### src/rtl/muldiv_pkg.sv
// Shared encodings for the HI/LO multiply/divide unit.
// Op codes, FSM states and the fixed latency constant.
package muldiv_pkg;

  typedef enum logic [1:0] {
    OP_MULTU = 2'b00,
    OP_MULT  = 2'b01,
    OP_DIVU  = 2'b10,
    OP_DIV   = 2'b11
  } op_e;

  typedef enum logic [2:0] {
    S_IDLE = 3'd0,
    S_PREP = 3'd1,
    S_RUN  = 3'd2,
    S_FIX  = 3'd3,
    S_DONE = 3'd4
  } state_e;

  localparam int MULDIV_W   = 32;
  localparam int MULDIV_LAT = MULDIV_W + 2;

  function automatic logic op_is_div(
    input logic [1:0] op
  );
    return (op == OP_DIVU) || (op == OP_DIV);
  endfunction

  function automatic logic op_is_signed(
    input logic [1:0] op
  );
    return (op == OP_MULT) || (op == OP_DIV);
  endfunction

endpackage

### src/rtl/muldiv_negate.sv
// Conditional two's-complement negate.
// o_out = i_en ? -i_in : i_in, over W bits.
module muldiv_negate #(
  parameter int W = 32
) (
  input  logic [W-1:0] i_in,
  input  logic         i_en,
  output logic [W-1:0] o_out
);

  assign o_out = i_en ? (~i_in + W'(1)) : i_in;

endmodule

### src/rtl/hilo_muldiv.sv
// Iterative MIPS HI/LO multiply/divide, one bit per cycle.
// Build option: MULTDIV_SIGNED_EN enables signed MULT/DIV.
module hilo_muldiv
  import muldiv_pkg::*;
#(
  parameter int WIDTH = 32,
  parameter int CNT_W = 6
) (
  input  logic             clock,
  input  logic             reset,
  input  logic             Start,
  input  logic [1:0]       Op,
  input  logic [WIDTH-1:0] OperandA,
  input  logic [WIDTH-1:0] OperandB,
  input  logic             MoveEn,
  input  logic             MoveSel,
  input  logic [WIDTH-1:0] MoveData,
  output logic             Busy,
  output logic             Done,
  output logic             DivByZero,
  output logic [WIDTH-1:0] HI,
  output logic [WIDTH-1:0] LO
);

  state_e             r_state;
  logic [CNT_W-1:0]   r_cnt;
  logic               r_is_div;
  logic [WIDTH-1:0]   r_hi_w;
  logic [WIDTH-1:0]   r_lo_w;
  logic [WIDTH-1:0]   r_b_w;
  logic [WIDTH-1:0]   r_HI;
  logic [WIDTH-1:0]   r_LO;
  logic               r_busy;
  logic               r_done;
  logic               r_dbz;

  logic [WIDTH-1:0]   w_a_abs;
  logic [WIDTH-1:0]   w_b_abs;
  logic               w_b_zero;
  logic [WIDTH:0]     w_mul_sum;
  logic [WIDTH:0]     w_div_sh;
  logic [WIDTH:0]     w_div_diff;
  logic               w_div_ok;
  logic [WIDTH-1:0]   w_res_hi;
  logic [WIDTH-1:0]   w_res_lo;

`ifdef MULTDIV_SIGNED_EN
  logic               r_signed;
  logic               r_neg_lo;
  logic               r_neg_hi;
  logic [2*WIDTH-1:0] w_prod;
  logic [WIDTH-1:0]   w_quo;
  logic [WIDTH-1:0]   w_rem;

  muldiv_negate #(.W(WIDTH)) u_neg_a (
    .i_in  (OperandA),
    .i_en  (r_signed & OperandA[WIDTH-1]),
    .o_out (w_a_abs)
  );

  muldiv_negate #(.W(WIDTH)) u_neg_b (
    .i_in  (OperandB),
    .i_en  (r_signed & OperandB[WIDTH-1]),
    .o_out (w_b_abs)
  );

  muldiv_negate #(.W(2*WIDTH)) u_neg_prod (
    .i_in  ({r_hi_w, r_lo_w}),
    .i_en  (r_neg_lo),
    .o_out (w_prod)
  );

  muldiv_negate #(.W(WIDTH)) u_neg_quo (
    .i_in  (r_lo_w),
    .i_en  (r_neg_lo),
    .o_out (w_quo)
  );

  muldiv_negate #(.W(WIDTH)) u_neg_rem (
    .i_in  (r_hi_w),
    .i_en  (r_neg_hi),
    .o_out (w_rem)
  );

  assign w_res_hi = r_is_div ? w_rem : w_prod[2*WIDTH-1:WIDTH];
  assign w_res_lo = r_is_div ? w_quo : w_prod[WIDTH-1:0];
`else
  logic w_unused_op0;

  assign w_unused_op0 = Op[0];
  assign w_a_abs      = OperandA;
  assign w_b_abs      = OperandB;
  assign w_res_hi     = r_hi_w;
  assign w_res_lo     = r_lo_w;
`endif

  assign w_b_zero = (OperandB == '0);

  // Multiply step: add multiplicand on LSB, shift {carry,hi,lo} right.
  assign w_mul_sum = {1'b0, r_hi_w}
                   + (r_lo_w[0] ? {1'b0, r_b_w} : '0);

  // Divide step: shift next dividend bit into remainder, trial subtract.
  assign w_div_sh   = {r_hi_w, r_lo_w[WIDTH-1]};
  assign w_div_diff = w_div_sh - {1'b0, r_b_w};
  assign w_div_ok   = ~w_div_diff[WIDTH];

  // Control FSM plus datapath registers and registered outputs.
  always_ff @(posedge clock) begin
    if (reset) begin
      r_state  <= S_IDLE;
      r_cnt    <= '0;
      r_is_div <= 1'b0;
      r_hi_w   <= '0;
      r_lo_w   <= '0;
      r_b_w    <= '0;
      r_HI     <= '0;
      r_LO     <= '0;
      r_busy   <= 1'b0;
      r_done   <= 1'b0;
      r_dbz    <= 1'b0;
`ifdef MULTDIV_SIGNED_EN
      r_signed <= 1'b0;
      r_neg_lo <= 1'b0;
      r_neg_hi <= 1'b0;
`endif
    end else begin
      r_done <= 1'b0;
      r_dbz  <= 1'b0;
      unique case (r_state)
        S_IDLE: begin
          if (Start) begin
            r_state  <= S_PREP;
            r_busy   <= 1'b1;
            r_is_div <= op_is_div(Op);
`ifdef MULTDIV_SIGNED_EN
            r_signed <= op_is_signed(Op);
`endif
          end else if (MoveEn) begin
            if (MoveSel) r_HI <= MoveData;
            else         r_LO <= MoveData;
          end
        end
        S_PREP: begin
          if (r_is_div && w_b_zero) begin
            r_state <= S_DONE;
            r_HI    <= OperandA;
            r_LO    <= '1;
            r_done  <= 1'b1;
            r_dbz   <= 1'b1;
          end else begin
            r_state <= S_RUN;
            r_cnt   <= '0;
            r_hi_w  <= '0;
            r_lo_w  <= r_is_div ? w_a_abs : w_b_abs;
            r_b_w   <= r_is_div ? w_b_abs : w_a_abs;
`ifdef MULTDIV_SIGNED_EN
            r_neg_lo <= r_signed
                      & (OperandA[WIDTH-1] ^ OperandB[WIDTH-1]);
            r_neg_hi <= r_signed & OperandA[WIDTH-1];
`endif
          end
        end
        S_RUN: begin
          if (r_is_div) begin
            r_hi_w <= w_div_ok ? w_div_diff[WIDTH-1:0]
                               : w_div_sh[WIDTH-1:0];
            r_lo_w <= {r_lo_w[WIDTH-2:0], w_div_ok};
          end else begin
            r_hi_w <= w_mul_sum[WIDTH:1];
            r_lo_w <= {w_mul_sum[0], r_lo_w[WIDTH-1:1]};
          end
          r_cnt <= r_cnt + CNT_W'(1);
          if (r_cnt == CNT_W'(WIDTH - 1)) begin
            r_state <= S_FIX;
          end
        end
        S_FIX: begin
          r_HI    <= w_res_hi;
          r_LO    <= w_res_lo;
          r_done  <= 1'b1;
          r_state <= S_DONE;
        end
        S_DONE: begin
          r_state <= S_IDLE;
          r_busy  <= 1'b0;
        end
        default: begin
          r_state <= S_IDLE;
          r_busy  <= 1'b0;
        end
      endcase
    end
  end

  assign Busy      = r_busy;
  assign Done      = r_done;
  assign DivByZero = r_dbz;
  assign HI        = r_HI;
  assign LO        = r_LO;

endmodule

### config.mk
export PLATFORM = ihp-sg13g2
export DESIGN_NAME = hilo_muldiv
export DESIGN_NICKNAME = d
export VERILOG_FILES = /design/src/rtl/muldiv_pkg.sv /design/src/rtl/muldiv_negate.sv /design/src/rtl/hilo_muldiv.sv
export SDC_FILE = /design/constraint.sdc
export NUM_CORES = 1
export LEC_CHECK = 0
export BUFFER_PORTS_ARGS = -buffer_cell sg13g2_buf_2
export CAP_MARGIN = 20
export CORE_AREA = 24 24 239 242
export CTS_BUF_LIST = sg13g2_buf_16
export DETAILED_ROUTE_END_ITERATION = 16
export DIE_AREA = 0 0 263 266
export PLACE_DENSITY = 0.9
export SYNTH_ARGS = -nofsm -noshare
export SYNTH_HDL_FRONTEND = slang
export SYNTH_SLANG_ARGS = --single-unit
export TNS_END_PERCENT = 100
### constraint.sdc
create_clock -name clock -period 3.7 [get_ports clock]
set_input_delay 0.185 -clock clock [delete_from_list [all_inputs] [get_ports clock]]
set_output_delay 0.185 -clock clock [all_outputs]
set_load 0.03 [all_outputs]
Word level (Yosys, flattened, before mapping)
Index checks and enable logic that the tools add are counted.
{"block": "totals", "output_inout_bits": 67, "word_cells": 77, "register_bits": 173}
{"block": "classes", "n_addsub": 3, "n_bitwise": 4, "mux": 30, "reduce_logical": 15, "n_eq_ne": 14}
{"operator": "$mux W32", "n": 16}
{"operator": "$pmux W32 S3", "n": 2}
{"operator": "$pmux W32 S2", "n": 2}
{"operator": "$add A32 B32 Y33", "n": 1}
{"operator": "$sub A33 B32 Y33", "n": 1}
{"operator": "$logic_not A32 Y1", "n": 1}
{"operator": "$ne A2 B2 Y1 const B", "n": 8}
{"operator": "$pmux W3 S4", "n": 1}
{"operator": "$pmux W6 S2", "n": 1}
{"operator": "$reduce_and A2 Y1", "n": 5}
{"operator": "$reduce_and A5 Y1", "n": 2}
{"operator": "$mux W3", "n": 3}
{"operator": "$add A6 B1 Y6 const B", "n": 1}
{"operator": "$eq A3 B2 Y1 const B", "n": 2}
{"operator": "$eq A6 B5 Y1 const B", "n": 1}
{"operator": "$mux W6", "n": 1}
{"operator": "$eq A2 B2 Y1 const B", "n": 2}
{"operator": "$not A1 Y1", "n": 4}
{"operator": "$pmux W1 S2", "n": 2}
{"operator": "$eq A3 B1 Y1 const B", "n": 1}
{"operator": "$logic_not A3 Y1", "n": 1}
{"operator": "$reduce_bool A3 Y1", "n": 1}
{"operator": "$reduce_or A3 Y1", "n": 1}
{"operator": "$mux W1", "n": 2}
{"operator": "other kinds (4)", "n": 4}

Depth between registers and ports, before layout
Gate-level depths: netlist (run 1).
{"block": "logic_depth", "word_depth": 4, "ltp_mapped": 19}

Worst setup path after synthesis (run 1)
Ideal clock, no wire load.
{"block": "synth_path", "path_kind": "flip-flop to flip-flop", "startpoint": "reg r_b_w[0]", "endpoint": "reg r_hi_w[31]", "required_ns": 3.584, "path_stages_with_launch": 20, "n_path_buf": 5, "setup_slack_ns": 1.308, "setup_time_ns": 0.116, "arrival_ns": 2.277, "path_cell_list": "dfrbpq_1 > buf_16 > and2_1 > buf_1 > a21oi_1 > or4_1 > a221oi_1 > a22oi_1 > buf_2 > o21ai_1 > buf_2 > a221oi_1 > or4_1 > buf_2 > a21oi_1 > a22oi_1 > o21ai_1 > nor4_2 > a221oi_1 > or3_1"}
{"block": "synth_via", "elab_chain_len": 4, "word_cells_on_any_way": 6, "cone_classes": "2 x add/sub; 4 x mux"}
{"item": "start: declaration", "line": "hilo_muldiv.sv:30", "source": "logic [WIDTH-1:0] r_b_w;"}
{"item": "start signal: assignment", "line": "hilo_muldiv.sv:156", "source": "r_b_w <= r_is_div ? w_b_abs : w_a_abs;"}
{"item": "$sub A33 B32 Y33 or $mux W32 (tied branches)", "line": "hilo_muldiv.sv:105, hilo_muldiv.sv:101"}
{"item": "$mux W32 or $add A32 B32 Y33 (tied branches)", "line": "hilo_muldiv.sv:166, hilo_muldiv.sv:101"}
{"item": "$mux W32 *", "line": "hilo_muldiv.sv:165", "source": "if (r_is_div) begin"}
{"item": "$pmux W32 S2 *", "line": "hilo_muldiv.sv:130", "source": "unique case (r_state)"}
{"item": "end signal: assignment", "line": "hilo_muldiv.sv:166", "source": "r_hi_w <= w_div_ok ? w_div_diff[WIDTH-1:0]"}
{"item": "end signal: assignment", "line": "hilo_muldiv.sv:170", "source": "r_hi_w <= w_mul_sum[WIDTH:1];"}
{"item": "end: declaration", "line": "hilo_muldiv.sv:28", "source": "logic [WIDTH-1:0] r_hi_w;"}
Every way passes the cells marked *; elsewhere a longest branch is shown, timed or not.
A chain may end at the register's enable or synchronous reset.

Final worst setup path (run 1)
{"block": "layout_path", "startpoint": "reg r_lo_w[0]", "endpoint": "reg r_hi_w[31]"}
{"block": "layout_via", "elab_chain_len": 4}
{"item": "start: declaration", "line": "hilo_muldiv.sv:29", "source": "logic [WIDTH-1:0] r_lo_w;"}
{"item": "start signal: assignment", "line": "hilo_muldiv.sv:155", "source": "r_lo_w <= r_is_div ? w_a_abs : w_b_abs;"}
{"item": "start signal: assignment", "line": "hilo_muldiv.sv:168", "source": "r_lo_w <= {r_lo_w[WIDTH-2:0], w_div_ok};"}
{"item": "start signal: assignment", "line": "hilo_muldiv.sv:171", "source": "r_lo_w <= {w_mul_sum[0], r_lo_w[WIDTH-1:1]};"}
{"item": "$mux W32", "line": "hilo_muldiv.sv:101", "source": "+ (r_lo_w[0] ? {1'b0, r_b_w} : '0);"}
{"item": "$add A32 B32 Y33", "line": "hilo_muldiv.sv:101"}
{"item": "$mux W32", "line": "hilo_muldiv.sv:165"}
{"item": "$pmux W32 S2", "line": "hilo_muldiv.sv:130"}
Every way passes these cells.

==> results of run 1 <==
flip-flops by register name, summed over array words and instances, names as in the netlist:
name	count
Busy	1
DivByZero	1
Done	1
HI	32
LO	32
r_b_w	32
r_cnt	6
r_hi_w	32
r_is_div	1
r_lo_w	32
r_state	3
critical path, cell delays in order, from the launching register on:
cell	delay (ps)
dfrbpq_1	330
buf_1	210
buf_1	220
buf_1	220
buf_1	200
buf_1	180
a21oi_1	60
nor4_1	270
nand3b_1	140
o21ai_1	200
a21o_1	180
nand3_1	220
o21ai_1	170
nand4_1	180
o21ai_1	90
nor4_2	90
a221oi_1	180
or3_1	120
report_power, final:
group / total (mW) / internal (mW) / switching [mW]
Clock: 2.71 / 1.93 / 0.777
Sequential: 2.78 / 2.69 / 0.0888
Combinational: 0.935 / 0.338 / 0.597
Total: 6.42 / 4.96 / 1.46
kinds of logic after synthesis:
kind of cell	Yosys count	share of synthesized area (%)
buffers and inverters	300	11.13
xor gates and xnor gates	102	5.489
other	1	0.02691
muxes	49	5.590
DFF	173	31.42
AOI/OAI and AO/OA	480	17.41
and+or+nand+nor	912	28.94
per-layer routing:
metal	routed length, um	vias up	track usage [%]
Metal3	30300	1457	19.73
Metal4	10050	68	2.943
Metal5	463	-	0
Metal2	33650	7705	34.39
Metal1	-	7640	-
through the flow:
step                utilization [%]  area [um^2]
finish                        66.90        30930
global route                  66.90        30930
CTS                           66.90        30930
detailed placement            61.94        28630
global placement              61.94        28630
floorplan                         -        28220
area by class of cell:
class / count / share of cell area [%]
multi-input cells: 1543 / 50.09
clock inverters: 13 / 0.2288
tie cells: 173 / 4.060
inverters: 64 / 1.203
flip-flops and latches: 173 / 27.40
repair buffers: 377 / 9.832
clock buffers: 49 / 7.186
how the worst max path moves through the flow:
stage,from,endpoint,slack [ps],cells past startpoint
2_1_floorplan,r_b_w[0]$_SDFFE_PP0P_,r_hi_w[31]$_SDFFE_PP0P_,1310,19
3_3_place_gp,r_lo_w[0]$_SDFFE_PP0P_,r_hi_w[31]$_SDFFE_PP0P_,610,18
3_5_place_dp,r_lo_w[0]$_SDFFE_PP0P_,r_hi_w[31]$_SDFFE_PP0P_,480,17
4_1_cts,r_b_w[0]$_SDFFE_PP0P_,r_hi_w[5]$_SDFFE_PP0P_,400,15
5_1_grt,r_lo_w[0]$_SDFFE_PP0P_,r_hi_w[31]$_SDFFE_PP0P_,100,17
6_report,r_lo_w[0]$_SDFFE_PP0P_,r_hi_w[31]$_SDFFE_PP0P_,320,17
cells in the final DEF (no fill, tap or decap), types with 72 or more instances in the layout:
cell / Yosys / routed
nor3_1: 144 / 144
buf_2: 16 / 168
buf_1: 171 / 209
nor2_1: 354 / 354
nand2_1: 131 / 131
inv_1: 59 / 72
dfrbpq_1: 173 / 173
a21oi_1: 204 / 204
xnor2_1: 88 / 88
tiehi: 1 / 173
o21ai_1: 167 / 167
==> flow_metrics.tcl, run 1 <==
set metrics [dict create \
    r2r_start "r_lo_w[0]$_SDFFE_PP0P_" \
    ant_nets 0 \
    ir_drop_mv 4.400 \
    finalCriticalPeriod_ps 3379 \
    post-place-ws_ps 484.6 \
    hold_violations 0 \
    dp.cells 2330 \
    startpoint_type "register" \
    dieArea_um2 69960 \
    die_h_um 266 \
    netlist_area_um2 26980 \
    synthTopCellsByCount "354 x nor2_1, 204 x a21oi_1, 173 x dfrbpq_1, 171 x buf_1, 167 x o21ai_1" \
    clkSinkCount 173 \
    status "finished with violations" \
    cts_tree "built" \
    area_growth_pct 14.65 \
    fin_setup_tns_ps 0 \
    rows 57 \
    slew_headroom_pct 81.20 \
    post-dp-hpwl_um 54040 \
    die_x_um 263 \
    rr_worst_depth 17 \
    worstPathRequired_ps 3870 \
    whs_ps 78.18 \
    drt_iter0_drc 1760 \
    violations "max-fanout violations" \
    fmax_mhz 296.0 \
    instances_no_fill 2392 \
    cp_data_arrival_time_ps 3550 \
    yosys.area.top_type_share_pct 31.42 \
    gp_congestion 0.5742 \
    finalClockSkew_ps 7.061 \
    cts_buffers 49 \
    final-seq-area_um2 8475 \
    nets 2484 \
    powerDensity_nw_per_um2 207.7 \
    core-area_um2 46230 \
    root_buffer "buf_16" \
    slew_viol_final 0 \
    ios 170 \
    routed_wl_um 74470 \
    grt_pass1_wl_um 112500 \
    synthFlopType "dfrbpq_1" \
    dr.pass1.iters 5 \
    drv_cap 0 \
    min_period_over_period_pct 91.32 \
    drive_above_1_share_pct 10.41 \
    grt_pass1_vias 15631 \
    min_path_cells 3 \
    cts_buffer_depth 3 \
    yosysWarnings 1 \
    wire_per_inst_um 31.13 \
    ys_types 43 \
    finalPower_mw 6.425 \
    leakage_nw 1193 \
    worstHoldStart "Op[1]" \
    yosys-top-cells-area "dfrbpq_1 31%, nor2_1 9.5%, a21oi_1 6.9%, o21ai_1 5.6%, nor3_1 4.8%" \
    drv_fanout 1 \
    grt_max_degree 17 \
    start_util_pct 58.35 \
    diodes 0 \
    rrSetupSlack_ps 320 \
    multi_input_area_um2 15490 \
    worstMarginPinSlew_ps 471.3 \
    worst_setup_path_end_kind "register" \
    synth.most_common_cell "nor2_1" \
    ys_seq_area_share_pct 31.42 \
    numPortBuffers 168 \
    crit_fanout 8 \
    hp-class "primary input to register" \
    nFillCells 2043 \
    cts_hold_buf 0 \
    avgSynthCellArea_um2 13.37 \
    holdPathEnd "r_is_div$_SDFFE_PP0P_" \
    postCtsSetupBuffers 0 \
    clkTransAtPathRegs_ps 20 \
    synth_top_cell_by_area "dfrbpq_1" \
    grt_usage_pct 13.76 \
    ys_ff_latch 173 \
    grt_setup_unrepaired "false" \
    cts_resized 0 \
    drc 0 \
    insertion_delay_ps 290 \
    setup_viol 0 \
    grt_antenna_before_repair 0 \
    vias 16870 \
    setup_ws_ps 321.2 \
    syn_inst 2017 \
    path_class "register to register" \
    grt.overflow.total 0 \
    cts_max_level 5 \
    r2r_end "r_hi_w[31]$_SDFFE_PP0P_" \
    routed_via_density 7.053 \
    tap_cells 0 \
]
No activity file was read; power rests on OpenSTA's default activity.
==> inputs of run 2 (changes only) <==
Settings changed: CELL_PAD_IN_SITES_DETAIL_PLACEMENT from default to 2, CELL_PAD_IN_SITES_GLOBAL_PLACEMENT from default to 2, CORE_AREA 24 24 239 242 to 24 24 279 282, DIE_AREA 0 0 263 266 to 0 0 303 306, PLACE_DENSITY 0.9 to 0.95.
==> run 2 against run 1 <==
Register-to-register slack worse by 380 ps; setup slack worse by 380 ps; final cell count is 0.96% higher; global-route usage is 3.6 points higher; final area is 0.80% higher; first-iteration DRC count is 68% higher; power is 7.3% higher; the flow finishes with violations (max-fanout violations, negative setup slack); sequential cell count stayed put; count of clock-buffer cells in the layout stayed put.
==> flow_metrics.tcl, run 2 (same netlist as run 1, synthesis figures left out) <==
set metrics [dict create \
    routed-wl-metal3_um 53990 \
    status "finished with violations" \
    hp-class "primary input to register" \
    crit_fanout 7 \
    cts_buffer_depth 3 \
    root_buffer "buf_16" \
    worstPathRequired_ps 3810 \
    nFillCells 4252 \
    post-place-ws_ps 300.6 \
    mostFrequentLayoutCell "nor2_1" \
    setup_ws_ps -55.53 \
    clkTransAtPathRegs_ps 30 \
    dr.pass1.iters 7 \
    cts_buffers 49 \
    drc 0 \
    path_class "register to register" \
    cp_data_arrival_time_ps 3860 \
    dieArea_um2 92720 \
    wire_per_inst_um 56.15 \
    routed_via_density 8.509 \
    clkSinkCount 173 \
    switching_share_pct 27.75 \
    hold_violations 0 \
    area_growth_pct 15.57 \
    gp_congestion 0.5683 \
    die_x_um 303 \
    slew_headroom_pct 71.09 \
    rows 67 \
    setup_viol 1 \
    path_cells "buf_2, nor2b_2, nor2_1, a221oi_1, buf_2, o21ai_1, a221oi_1, buf_2, buf_1, buf_1, a21oi_2, nor4_2, nand4_1, buf_2, nand3_1, a221oi_1, nor4_2, xnor2_1, or4_1, nand4_1" \
    cts_tree "built" \
    startpoint_type "register" \
    tap_cells 0 \
    cts_hold_buf 0 \
    core-area_um2 64550 \
    finalCriticalPeriod_ps 3756 \
    instances_no_fill 2415 \
    fin_setup_tns_ps -55.53 \
    drive_above_1_share_pct 10.89 \
    diodes 0 \
    intPower_mw 4.976 \
    r2r_start "r_b_w[7]$_SDFFE_PP0P_" \
    ios 170 \
    pwr-share-clk_pct 42.2 \
    leakage_nw 2218 \
    rrSetupSlack_ps -60 \
    r2r_end "r_hi_w[20]$_SDFFE_PP0P_" \
    grt_max_degree 17 \
    die_h_um 306 \
    max_stage_delay_ps 290 \
    routed_wl_um 135600 \
    crit_start "r_b_w[7]$_SDFFE_PP0P_" \
    grt_antenna_before_repair 0 \
    grt_pass1_wl_um 178400 \
    crit_path_end "r_hi_w[20]$_SDFFE_PP0P_" \
    dp.cells 2331 \
    rr_worst_depth 20 \
    slew_viol_final 0 \
    numPortBuffers 168 \
    pwr-share-seq_pct 40.8 \
    wl_metal2_um 59280 \
    ir_drop_mv 6.606 \
    violations "max-fanout violations, negative setup slack" \
    wl_metal4_um 21320 \
    finalClockSkew_ps 13.90 \
    worstMarginPinSlew_ps 724.9 \
    vias 20549 \
    insertion_delay_ps 310 \
    fmax_mhz 266.3 \
    grt_usage_pct 17.39 \
    ant_nets 0 \
    powerDensity_nw_per_um2 221.0 \
    crit_path_frequent_cell "buf_2" \
    grt_pass1_vias 19008 \
    switching_power_mw 1.912 \
    worst_path_max_delay_cell "dfrbpq_1" \
    drt_iter0_drc 2949 \
    worst_setup_path_end_kind "register" \
    nets 2507 \
    cts_max_level 5 \
    grt.overflow.total 0 \
    post-dp-hpwl_um 71860 \
    start_util_pct 41.79 \
    drv_cap 0 \
    min_period_over_period_pct 101.5 \
    layout_common_cells "354 x nor2_1, 220 x buf_1, 204 x a21oi_1, 176 x buf_2" \
    combPwrFrac_pct 17.0 \
    drv_fanout 1 \
]
run 2: stage by stage:
step	area, um^2	total power, mW	hold WS, ps	util (%)
after floorplan	28220	3.430	291.1	-
after global placement	28660	3.652	275.6	44.41
after detailed placement	28660	3.734	298.0	44.41
after CTS	30970	6.593	109.5	47.98
after global routing	31180	6.979	92.05	48.30
final	31180	6.891	145.4	48.30
run 2: how the worst min path moves through the flow:
| stage | start | depth (start not counted) | slack (ps) | to |
|---|---|---|---|---|
| 3_5_place_dp | Busy$_SDFFE_PP0P_ | 2 | 300 | Busy$_SDFFE_PP0P_ |
| 3_3_place_gp | Busy$_SDFFE_PP0P_ | 2 | 280 | Busy$_SDFFE_PP0P_ |
| 5_1_grt | Op[1] | 3 | 90 | r_is_div$_SDFFE_PP0P_ |
| 6_report | Op[1] | 3 | 150 | r_is_div$_SDFFE_PP0P_ |
| 2_1_floorplan | r_cnt[2]$_SDFFE_PP0P_ | 2 | 290 | r_cnt[2]$_SDFFE_PP0P_ |
| 4_1_cts | Start | 3 | 110 | Busy$_SDFFE_PP0P_ |
run 2: critical path: cells and delay by family (launching register included):
kind | cells | cell delay, ps
AO/OA/AOI/OAI | 5 | 740
AND/OR/NAND/NOR | 8 | 1370
XOR/XNOR | 1 | 230
flip-flops | 1 | 290
buffers and inverters | 6 | 920
run 2: power by group through the flow:
| stage | registers, mW | logic [mW] | clock network (mW) |
|---|---|---|---|
| 4_1_cts | 2.80 | 1.01 | 2.79 |
| 2_1_floorplan | 2.79 | 0.638 | 0 |
| 6_report | 2.81 | 1.17 | 2.91 |
| 5_1_grt | 2.82 | 1.21 | 2.95 |
| 3_5_place_dp | 2.80 | 0.932 | 0 |
| 3_3_place_gp | 2.79 | 0.862 | 0 |
run 2: repair_timing:
item | in CTS | in global routing
setup buffers | 2 | 20
setup endpoints to repair | 3 | 33
endpoints found under the hold margin | 0 | 0
gates resized for setup | 0 | 3
pin swaps | 1 | 10
run 2: per-layer routing:
layer,part of all wire [%],GRT usage (%)
Metal2,44,43.68
Metal3,40,24.65
Metal4,16,3.589
Metal5,0.75,0.1025
run 2: area by class of cell:
| class | instances | area [um^2] | share of cell area [%] |
|---|---|---|---|
| tie | 173 | 1256 | 4.027 |
| multi-input combinational | 1543 | 15500 | 49.72 |
| clock inverter | 13 | 70.76 | 0.2270 |
| inverter | 64 | 372.0 | 1.193 |
| timing repair buffer | 400 | 3279 | 10.52 |
| clock buffer | 49 | 2223 | 7.129 |
| sequential | 173 | 8475 | 27.18 |
==> inputs of run 3 (changes only) <==
--- a/config.mk
+++ b/config.mk
@@ -10,9 +10,9 @@
 export CELL_PAD_IN_SITES_DETAIL_PLACEMENT = 2
 export CELL_PAD_IN_SITES_GLOBAL_PLACEMENT = 2
-export CORE_AREA = 24 24 279 282
+export CORE_AREA = 24 24 354 357
 export CTS_BUF_LIST = sg13g2_buf_16
 export DETAILED_ROUTE_END_ITERATION = 16
-export DIE_AREA = 0 0 303 306
-export PLACE_DENSITY = 0.95
+export DIE_AREA = 0 0 378 381
+export PLACE_DENSITY = 0.67
 export SYNTH_ARGS = -nofsm -noshare
 export SYNTH_HDL_FRONTEND = slang
==> constraint.sdc (replaced) <==
create_clock -name clock -period 4.74 [get_ports clock]
set_input_delay 0.474 -clock clock [delete_from_list [all_inputs] [get_ports clock]]
set_output_delay 0.474 -clock clock [all_outputs]
set_load 0.03 [all_outputs]
==> run 3 against run 2 <==
Count of clock-buffer cells in the layout did not move; final area fell by 0.69%; sequential power fell by 23%; via count down 27%; largest power group is now sequential cells; die area up 55%; the flow finishes with violations (max-fanout violations); highest routed layer unchanged; worst hold slack gained 140 ps; power down 27%; sequential cell count unchanged; clock skew is 1.6 ps lower.
==> flow_metrics.tcl, run 3 (same netlist as run 1, synthesis figures left out) <==
set metrics [dict create \
    cp_data_arrival_time_ps 3800 \
    worst_path_max_delay_cell "nor3_2" \
    numPortBuffers 168 \
    worst_setup_path_end_kind "register" \
    routed_via_density 6.301 \
    nFillCells 7935 \
    drv_cap 0 \
    wl_metal4_um 1408 \
    insertion_delay_ps 310 \
    nets 2488 \
    startpoint_type "register" \
    worstPathRequired_ps 4900 \
    setup_viol 0 \
    status "finished with violations" \
    routed-wl-metal3_um 37910 \
    rrSetupSlack_ps 1100 \
    ir_drop_mv 4.897 \
    finalClockSkew_ps 12.33 \
    vias 15096 \
    hp-class "register to register" \
    cts_resized 0 \
    post-dp-hpwl_um 69550 \
    drt_iter0_drc 663 \
    mostFrequentLayoutCell "nor2_1" \
    crit_fanout 8 \
    grt_usage_pct 7.547 \
    placed_area_um2 28670 \
    ant_nets 0 \
    routed_wl_um 84440 \
    crit_path_frequent_cell "o21ai_1" \
    cts_buffer_depth 3 \
    slew_headroom_pct 76.00 \
    multi_input_area_um2 15490 \
    path_cells "nor2b_2, a221oi_1, o21ai_1, a21oi_2, a221oi_1, a21oi_2, o21ai_1, a22oi_1, nor4_2, or4_1, nor3_2, buf_2, buf_1, buf_1, nor3_1, xnor2_1, o21ai_1" \
    drv_fanout 1 \
    grt_pass1_vias 16429 \
    grt_pass1_wl_um 126000 \
    ios 170 \
    cts_tree "built" \
    dieArea_um2 144000 \
    min_period_over_period_pct 76.71 \
    dr.pass1.iters 4 \
    diodes 0 \
    postCtsSetupBuffers 0 \
    root_buffer "buf_16" \
    path_class "register to register" \
    crit_path_end "r_hi_w[1]$_SDFFE_PP0P_" \
    final_area_um2 30960 \
    drive_above_1_share_pct 10.48 \
    area_growth_pct 14.77 \
    clkTransAtPathRegs_ps 20 \
    r2r_start "r_lo_w[31]$_SDFFE_PP0P_" \
    drc 0 \
    grt_max_degree 17 \
    min_path_cells 2 \
    die_h_um 381 \
    powerDensity_nw_per_um2 162.8 \
    layout_common_cells "354 x nor2_1, 211 x buf_1, 204 x a21oi_1, 173 x dfrbpq_1, 173 x tiehi" \
    grt_antenna_before_repair 0 \
    r2r_end "r_hi_w[1]$_SDFFE_PP0P_" \
    final-seq-area_um2 8475 \
    rows 87 \
    gp_congestion 0.5213 \
    start_util_pct 24.88 \
    fin_setup_tns_ps 0 \
    finalCriticalPeriod_ps 3636 \
    leakage_nw 4901 \
    wire_per_inst_um 35.24 \
    wl_metal2_um 45090 \
    grt_setup_unrepaired "false" \
    rr_worst_depth 17 \
    worstMarginPinSlew_ps 601.9 \
    cts_hold_buf 0 \
    grt.overflow.total 0 \
    fmax_mhz 275.0 \
    tap_cells 0 \
    core-area_um2 108400 \
    die_x_um 378 \
    slew_viol_final 0 \
    cts_buffers 49 \
    cts_max_level 5 \
    hold_violations 0 \
    violations "max-fanout violations" \
    clkSinkCount 173 \
    crit_start "r_lo_w[31]$_SDFFE_PP0P_" \
    max_stage_delay_ps 410 \
]
## run 3: cell count changes in the layout (fill, tap and decap cells not counted)
| cell | before | now |
|---|---|---|
| buf_1 | 220 | 211 |
| buf_2 | 176 | 170 |
| buf_4 | 1 | 0 |
| buf_8 | 3 | 0 |
| nor2b_1 | 23 | 24 |
| nor2b_2 | 3 | 2 |
| nor3_1 | 143 | 144 |
| nor3_2 | 4 | 3 |
## run 3: metal layers
metal / share of wire (%) / global-route usage (%) / vias to the layer above
Metal2: 53 / 18.31 / 7226
Metal1: - / - / 7659
Metal4: 1.7 / 0.1590 / 4
Metal3: 45 / 12.32 / 207
Metal5: 0.031 / 0 / -
## run 3: critical path: cells and delay by family (launching register included)
family / cells / cell delay, ps
xor gates and xnor gates: 1 / 110
AOI/OAI and AO/OA: 8 / 1500
DFF: 1 / 310
and+or+nand+nor: 5 / 970
buffers and inverters: 3 / 610
## run 3: stage by stage
stage                     instances  hold slack [ps]  util [%]  setup slack (ps)  total power, mW
after floorplan                2189            291.1         -              2348            2.678
after global placement         2334            276.5     26.44              1197            2.881
after detailed placement       2334            284.7     26.44              1118            2.904
after CTS                      2396            290.0     28.55              1091            5.057
after global routing           2396            309.7     28.55             782.8            5.212
final                          2396            288.7     28.55              1104            5.041
## run 3: report_power, final
part,switching (mW),internal [mW]
combinational,0.461,0.265
clock,0.635,1.51
sequential,0.0654,2.10
## run 3: worst min path at each step
| stage | slack (ps) | endpoint | start |
|---|---|---|---|
| final | 290 | Busy$_SDFFE_PP0P_ | Busy$_SDFFE_PP0P_ |
| after global routing | 310 | Busy$_SDFFE_PP0P_ | Busy$_SDFFE_PP0P_ |
| after CTS | 290 | Busy$_SDFFE_PP0P_ | Busy$_SDFFE_PP0P_ |
| after detailed placement | 280 | Busy$_SDFFE_PP0P_ | Busy$_SDFFE_PP0P_ |
| after global placement | 280 | Busy$_SDFFE_PP0P_ | Busy$_SDFFE_PP0P_ |
| after floorplan | 290 | r_cnt[2]$_SDFFE_PP0P_ | r_cnt[2]$_SDFFE_PP0P_ |
## run 3: area by class of cell
type,instances,area share (%)
Tie cell,173,4.055
Sequential cell,173,27.37
Clock buffer,49,7.179
Clock inverter,13,0.2286
Inverter,64,1.201
Multi-Input combinational cell,1543,50.04
Timing Repair Buffer,381,9.927
